--- src/rtl/frame_sequencer.sv ---
// Per-frame scheduler: on each VGA vertical-sync edge, issues map step, logic step, then commit.
// Optional FRAME_DIV_EN macro: start a sequence only on every FRAME_DIV-th accepted VS edge.
module frame_sequencer #(
  parameter int unsigned TIMEOUT_CYC   = 100000,
  parameter bit          VS_ACTIVE_LOW = 1'b1,
  parameter int unsigned FRAME_DIV     = 2
) (
  input  logic        clk,
  input  logic        rst_n,
  input  logic        vs,
  input  logic        pause,
  input  logic        map_done,
  input  logic        logic_done,
  output logic        map_step,
  output logic        logic_step,
  output logic        commit,
  output logic        busy,
  output logic [15:0] frame_cnt,
  output logic [7:0]  overrun_cnt,
  output logic        timeout_err
);

  localparam int unsigned TO_W    = $clog2(TIMEOUT_CYC);
  localparam logic [TO_W-1:0] TO_LAST = TO_W'(TIMEOUT_CYC - 2);
  localparam logic        VS_IDLE = VS_ACTIVE_LOW;

  typedef enum logic [1:0] {
    ST_IDLE,
    ST_MAP_WAIT,
    ST_LOGIC_WAIT,
    ST_COMMIT
  } state_e;

  state_e          state_q;
  logic [TO_W-1:0] to_cnt_q;
  logic            vs_meta_q, vs_sync_q, vs_hist_q;
  logic            map_step_q, logic_step_q, commit_q, busy_q, timeout_err_q;
  logic [15:0]     frame_cnt_q;
  logic [7:0]      overrun_cnt_q, overrun_cnt_d;
  logic            vs_edge_c, idle_edge_c, start_c;

  // Synchroniser and history flops park at the inactive level so reset never fakes an edge.
  always_ff @(posedge clk or negedge rst_n) begin
    if (!rst_n) begin
      vs_meta_q <= VS_IDLE;
      vs_sync_q <= VS_IDLE;
      vs_hist_q <= VS_IDLE;
    end else begin
      vs_meta_q <= vs;
      vs_sync_q <= vs_meta_q;
      vs_hist_q <= vs_sync_q;
    end
  end

  assign vs_edge_c     = (vs_sync_q != VS_IDLE) && (vs_hist_q == VS_IDLE);
  assign idle_edge_c   = (state_q == ST_IDLE) && vs_edge_c && !pause;
  assign overrun_cnt_d = (overrun_cnt_q == 8'hFF) ? overrun_cnt_q : overrun_cnt_q + 8'd1;

`ifdef FRAME_DIV_EN
  localparam int unsigned DIV_W = (FRAME_DIV > 1) ? $clog2(FRAME_DIV) : 1;
  localparam logic [DIV_W-1:0] DIV_LAST = DIV_W'(FRAME_DIV - 1);

  logic [DIV_W-1:0] div_q;

  // Only accepted, non-paused IDLE edges move the divider.
  always_ff @(posedge clk or negedge rst_n) begin
    if (!rst_n) begin
      div_q <= '0;
    end else if (idle_edge_c) begin
      div_q <= (div_q == DIV_LAST) ? '0 : div_q + DIV_W'(1);
    end
  end

  assign start_c = idle_edge_c && (div_q == DIV_LAST);
`else
  assign start_c = idle_edge_c;
`endif

  // Sequencing FSM; strobes default low and pulse for one cycle on the entering transition.
  always_ff @(posedge clk or negedge rst_n) begin
    if (!rst_n) begin
      state_q       <= ST_IDLE;
      to_cnt_q      <= '0;
      map_step_q    <= 1'b0;
      logic_step_q  <= 1'b0;
      commit_q      <= 1'b0;
      busy_q        <= 1'b0;
      timeout_err_q <= 1'b0;
      frame_cnt_q   <= '0;
      overrun_cnt_q <= '0;
    end else begin
      map_step_q   <= 1'b0;
      logic_step_q <= 1'b0;
      commit_q     <= 1'b0;

      if (vs_edge_c && (state_q != ST_IDLE)) begin
        overrun_cnt_q <= overrun_cnt_d;
      end

      case (state_q)
        ST_IDLE: begin
          if (start_c) begin
            state_q    <= ST_MAP_WAIT;
            map_step_q <= 1'b1;
            busy_q     <= 1'b1;
            to_cnt_q   <= '0;
          end
        end
        ST_MAP_WAIT: begin
          if (map_done) begin
            state_q      <= ST_LOGIC_WAIT;
            logic_step_q <= 1'b1;
            to_cnt_q     <= '0;
          end else if (to_cnt_q == TO_LAST) begin
            state_q       <= ST_IDLE;
            busy_q        <= 1'b0;
            timeout_err_q <= 1'b1;
          end else begin
            to_cnt_q <= to_cnt_q + TO_W'(1);
          end
        end
        ST_LOGIC_WAIT: begin
          if (logic_done) begin
            state_q     <= ST_COMMIT;
            commit_q    <= 1'b1;
            frame_cnt_q <= frame_cnt_q + 16'd1;
          end else if (to_cnt_q == TO_LAST) begin
            state_q       <= ST_IDLE;
            busy_q        <= 1'b0;
            timeout_err_q <= 1'b1;
          end else begin
            to_cnt_q <= to_cnt_q + TO_W'(1);
          end
        end
        ST_COMMIT: begin
          state_q <= ST_IDLE;
          busy_q  <= 1'b0;
        end
        default: begin
          state_q <= ST_IDLE;
          busy_q  <= 1'b0;
        end
      endcase
    end
  end

  assign map_step    = map_step_q;
  assign logic_step  = logic_step_q;
  assign commit      = commit_q;
  assign busy        = busy_q;
  assign frame_cnt   = frame_cnt_q;
  assign overrun_cnt = overrun_cnt_q;
  assign timeout_err = timeout_err_q;

endmodule

--- config.mk ---
export PLATFORM = asap7
export DESIGN_NAME = frame_sequencer
export DESIGN_NICKNAME = d
export VERILOG_FILES = /design/src/rtl/frame_sequencer.sv
export SDC_FILE = /design/constraint.sdc
export NUM_CORES = 1
export LEC_CHECK = 0
export BUFFER_PORTS_ARGS = -buffer_cell BUFx2_ASAP7_75t_R
export CORE_MARGIN = 1
export CORE_UTILIZATION = 30
export CORNER = BC
export CTS_CLUSTER_SIZE = 12
export DETAILED_ROUTE_END_ITERATION = 10
export GPL_ROUTABILITY_DRIVEN = 1
export GPL_TIMING_DRIVEN = 0
export HOLD_SLACK_MARGIN = 12.0
export PLACE_DENSITY = 0.55
export SYNTH_ARGS = -nofsm -noshare
export SYNTH_HDL_FRONTEND = slang
export SYNTH_SLANG_ARGS = --single-unit
--- constraint.sdc ---
# times in ps, capacitances in fF
create_clock -name clk -period 260 [get_ports clk]
set_input_delay 0 -clock clk [delete_from_list [all_inputs] [get_ports clk]]
set_output_delay 0 -clock clk [all_outputs]
set_load 10 [all_outputs]
==> Word-level counts from Yosys, hierarchy flattened <==
Index checks and enable logic that the tools add are counted.
W data, S select, Z words.
{ "word_totals": {"ff_bits": 51, "input_bits": 6, "output_inout_bits": 29, "wordCells": 64} }
{ "op_classes": {"add_sub_neg": 3, "eq_ne": 8, "n_mux": 25, "n_bitwise": 2, "n_reduce_logical": 14} }
{ "op_table": {"columns": ["cell", "count"], "rows": [
  ["$mux W17", 4],
  ["$pmux W17 S3", 1],
  ["$add A17 B1 Y17 const B", 1],
  ["$eq A17 B17 Y1 const B", 1],
  ["$add A16 B1 Y16 const B", 1],
  ["$mux W1", 13],
  ["$reduce_and A3 Y1", 3],
  ["$add A8 B1 Y8 const B", 1],
  ["$eq A8 B8 Y1 const B", 1],
  ["$mux W2", 4],
  ["$pmux W2 S4", 1],
  ["$ne A2 B2 Y1 const B", 3],
  ["$eq A2 B2 Y1 const B", 2],
  ["$logic_and A1 B1 Y1", 4],
  ["$pmux W1 S4", 1],
  ["$reduce_and A2 Y1", 2],
  ["$reduce_bool A2 Y1", 2],
  ["$reduce_bool A3 Y1", 1],
  ["$eq A2 B1 Y1 const B", 1],
  ["$logic_not A2 Y1", 1],
  ["$not A1 Y1", 2],
  ["$pmux W1 S2", 1],
  ["$logic_not A1 Y1", 1]
]} }

==> Logic depth before layout (Yosys ltp) <==
{ "logic_depth": {"word_depth": 6, "ltp_mapped": 7, "mapped_depth_nobuf": 5} }

==> Worst setup path before layout <==
No wires, ideal clock.
{ "synth_timing": {"kind": "reg-to-reg", "startpoint": "reg frame_cnt_q[0] (netlist: frame_cnt[0])", "endpoint": "reg frame_cnt_q[15] (netlist: frame_cnt[15])", "setup_time_ps": 16.0, "arrival_ps": 202.8, "setup_slack_ps": 41.1, "path_stages_with_launch": 7, "path_cell_list": "DFFASRHQNx1 OR4x1 OR5x1 BUFx3 OR5x1 OR3x1 XNOR2x1"} }
{ "synth_via": {"elab_chain_len": 1} }
{ "synth_rtl": {"columns": ["element", "line_no", "rtl"], "rows": [
  ["start: declaration", "38", "logic [15:0] frame_cnt_q;"],
  ["start signal: assignment", "126", "frame_cnt_q <= frame_cnt_q + 16'd1;"],
  ["$add A16 B1 Y16", "126", null]
]} }
No other way between the ends.
A chain may end at the register's enable or synchronous reset.

==> Final worst setup path <==
Ends and elaborated chain as after synthesis.

==> run summary <==
status: complete, no violations
RSZ-0062 raised after global routing: false
largest family of logic cells by synthesized area: simple AND/OR/NAND/NOR gates
fin nets: 372
first-pass GRT wire length: 1.13 mm
post-synthesis simple-gate area fraction: 23.1%
Mean Syn Cell Area: 0.152 um^2
Mapped Cells: 253
GRT overflow: 0
slowest CP cell: DFFASRHQNx1
final total power: 0.000924 W
YS warnings: 1
CP top delay family: simple AND/OR/NAND/NOR gates
Stages on worst setup path: 6
TNS Setup: 0 ps
largest net degree at the start of global routing: 49
post-CTS setup buffers: 0
Wirelength per Cell: 1.52 um
synthesized-area fraction occupied by adder cells: 0%
Crit path buffers/inverters: 1
Setup Slack @ Placement: 31.4 ps
cell area power density: 19300 nW/um^2
XOR/XNOR Fraction of Synth Area: 8.41%
CTS Sinks: 51
die height: 13.3 um
# IOs: 35
Root Driver: BUFx4
M3 wire length: 331 um
Max Fclk: 4.32 GHz
initial cell density of the core: 30.8%
core area: 124 um^2
CP required: 291 ps
DRC violations left: 0
I/O Buffers: 34
Arrival @ worst endpoint: 262 ps
drt pass-1 iters: 3
skew final: 3.58 ps
R2R depth: 6
Total Wirelength: 679 um
Final period util: 89.0%
Final Worst Setup Slack: 28.7 ps
post-synthesis compound-gate area fraction: 11.0%
most frequent cell on the critical path: OR5x1
type of origin of the critical path: flop
CP endpoint kind: flop
vias in the first global route: 2463
crit-path cells: OR4x1 > OR5x1 > BUFx3 > OR5x1 > OR3x1 > XNOR2x1
Crit Path Class: flop to flop
Die W: 13.3 um
Synth Flop Type: DFFASRHQNx1
Worst Tran Pin Value: 167 ps
CTS Buf Count: 5
Clock transition at path regs: 25 ps
Fin. Hold Viols: 0
clk buf depth: 2
fin util: 38.5%
number of H-tree levels: 2
via count: 2594
CTS tree: built
critical path's largest stage delay: 54 ps
Post-Layout Inst Area: 47.8 um^2
share of layout cells above drive strength 1: 33.3%
M2 Routed Length: 283 um
die area: 177 um^2
Worst R2R Setup Slack: 29 ps
Synth async-reset ratio: 100%
Worst Hold Class: primary input to async pin
Routed M4 length: 40 um
register area share after synthesis: 50.4%
n_diodes: 0
DP HPWL: 488 um
layout overhead on the synthesized area: 24.8%
Max Slew Vio Count: 0
vias per inst: 5.79
Max-cap violations: 0
normalized max-slew margin: 47.9%
GPL Wtd Cong: 0.539
cell area after synthesis: 38.3 um^2
Site Rows: 41
Tmin final: 231 ps
Pleak: 23.3 nW
cell area after placement: 45.4 um^2
crit path max fanout: 7
post-synthesis cell type count: 29
clock latency on the worst-skew pair: 44 ps
Synth Register Bits: 51
drt initial violations: 89
Final ANT Viol Nets: 0
worst vdd ir: 9.40 mV
gr usage total: 4.81%
Final setup viols: 0
## flip-flops by register name, summed over array words and instances, names as in the netlist
register     flops
busy             1
state_q          2
commit           1
logic_step       1
map_step         1
frame_cnt       16
vs_hist_q        1
overrun_cnt      8
vs_sync_q        1
timeout_err      1
to_cnt_q        17
vs_meta_q        1
## per-stage QoR
stage | hold WS (ps) | cells
after floorplan | -25.8 | 303
after global routing | 16.5 | 448
after detailed placement | 1.13 | 419
final | 16.6 | 448
after CTS | 15.4 | 448
after global placement | 1.14 | 419
## final timing paths
check / from / to
max in group asynchronous: rst_n / to_cnt_q[16]
min in group clk: pause / map_step
min reg2reg: vs_meta_q / vs_sync_q
max: frame_cnt[0] / frame_cnt[15]
max reg2reg: frame_cnt[0] / frame_cnt[15]
min: rst_n / vs_meta_q
## worst reg2reg max path, stage delays in order, from the launching register on
cell	delay (ps)
DFFASRHQNx1	54
OR4x1	32
OR5x1	33
BUFx3	19
OR5x1	43
OR3x1	29
XNOR2x1	10
## where the power goes
part           leakage, nW  internal (W)  switching (W)
clock network        0.690     0.0000758      0.0000970
registers             5.51      0.000277      0.0000430
logic                 17.1      0.000157       0.000275
total                 23.3      0.000509       0.000415
## repair_timing
action,CTS,global route
resized for setup,0,0
hold buffers,22,0
endpoints found under the hold margin,66,0
## synth_stat cells, types with 2 or more instances
master / instances / area, um^2
DFFASRHQNx1: 51 / 19.3
XOR2x2: 2 / 0.321
NOR2x1: 12 / 1.05
AOI21x1: 2 / 0.233
XNOR2x2: 17 / 2.73
BUFx6f: 2 / 0.292
OR5x1: 9 / 1.05
AND3x1: 11 / 0.962
OA21x2: 5 / 0.510
INVx1: 42 / 1.84
BUFx2: 5 / 0.365
OR2x2: 7 / 0.612
OAI21x1: 16 / 1.87
OA211x2: 2 / 0.233
OR4x1: 6 / 0.612
OR3x1: 21 / 1.84
AND2x2: 12 / 1.05
AND5x1: 2 / 0.233
AO21x1: 8 / 0.700
BUFx3: 2 / 0.175
AO31x2: 2 / 0.467
AND4x1: 4 / 0.408
NAND2x1: 7 / 0.612
## kinds of logic (layout without fill, tap and decap cells)
logic type / count (synthesis) / count (layout)
and+or+nand+nor: 94 / 94
DFF: 51 / 51
buffers and inverters: 51 / 114
AOI/OAI and AO/OA: 36 / 36
xor gates and xnor gates: 20 / 20
other: 1 / 51
## cells in the final DEF (no fill, tap or decap)
| cell type | n |
|---|---|
| BUFx2 | 61 |
| DFFASRHQNx1 | 51 |
| TIEHIx1 | 51 |
| INVx1 | 42 |
| OR3x1 | 21 |
| XNOR2x2 | 17 |
| OAI21x1 | 16 |
| NOR2x1 | 12 |
| AND2x2 | 12 |
| AND3x1 | 11 |
| OR5x1 | 9 |
| AO21x1 | 8 |
| OR2x2 | 7 |
| NAND2x1 | 7 |
| OR4x1 | 6 |
| OA21x2 | 5 |
| BUFx4 | 5 |
| AND4x1 | 4 |
| BUFx3 | 2 |
| BUFx6f | 2 |
| AO31x2 | 2 |
| AND5x1 | 2 |
| OA211x2 | 2 |
| AOI21x1 | 2 |
| XOR2x2 | 2 |
| NAND2x2 | 1 |
| OA31x2 | 1 |
| XNOR2x1 | 1 |
| NAND3x1 | 1 |
| AND3x2 | 1 |
| INVx5 | 1 |
| BUFx12 | 1 |
## metal layers
layer | vias to the layer above | GRT usage [%] | part of all wire [%]
M1 | 1006 | - | -
M2 | 1471 | 11.0 | 42
M3 | 95 | 9.54 | 49
M4 | 22 | 1.32 | 5.9
M5 | 0 | 1.79 | 3.5
M6 | 0 | 0 | 0
M7 | - | 0 | 0
## final cells by class
class | count | area, um^2
Inverter | 42 | 1.84
Tap cell | 82 | 2.39
Fill cell | 634 | 76.5
Buffer | 9 | 0.831
Timing Repair Buffer | 56 | 4.08
Clock buffer | 6 | 0.744
Tie cell | 51 | 2.23
Multi-Input combinational cell | 150 | 16.3
Clock inverter | 1 | 0.102
Sequential cell | 51 | 19.3
(Power assumes the default switching activity.)
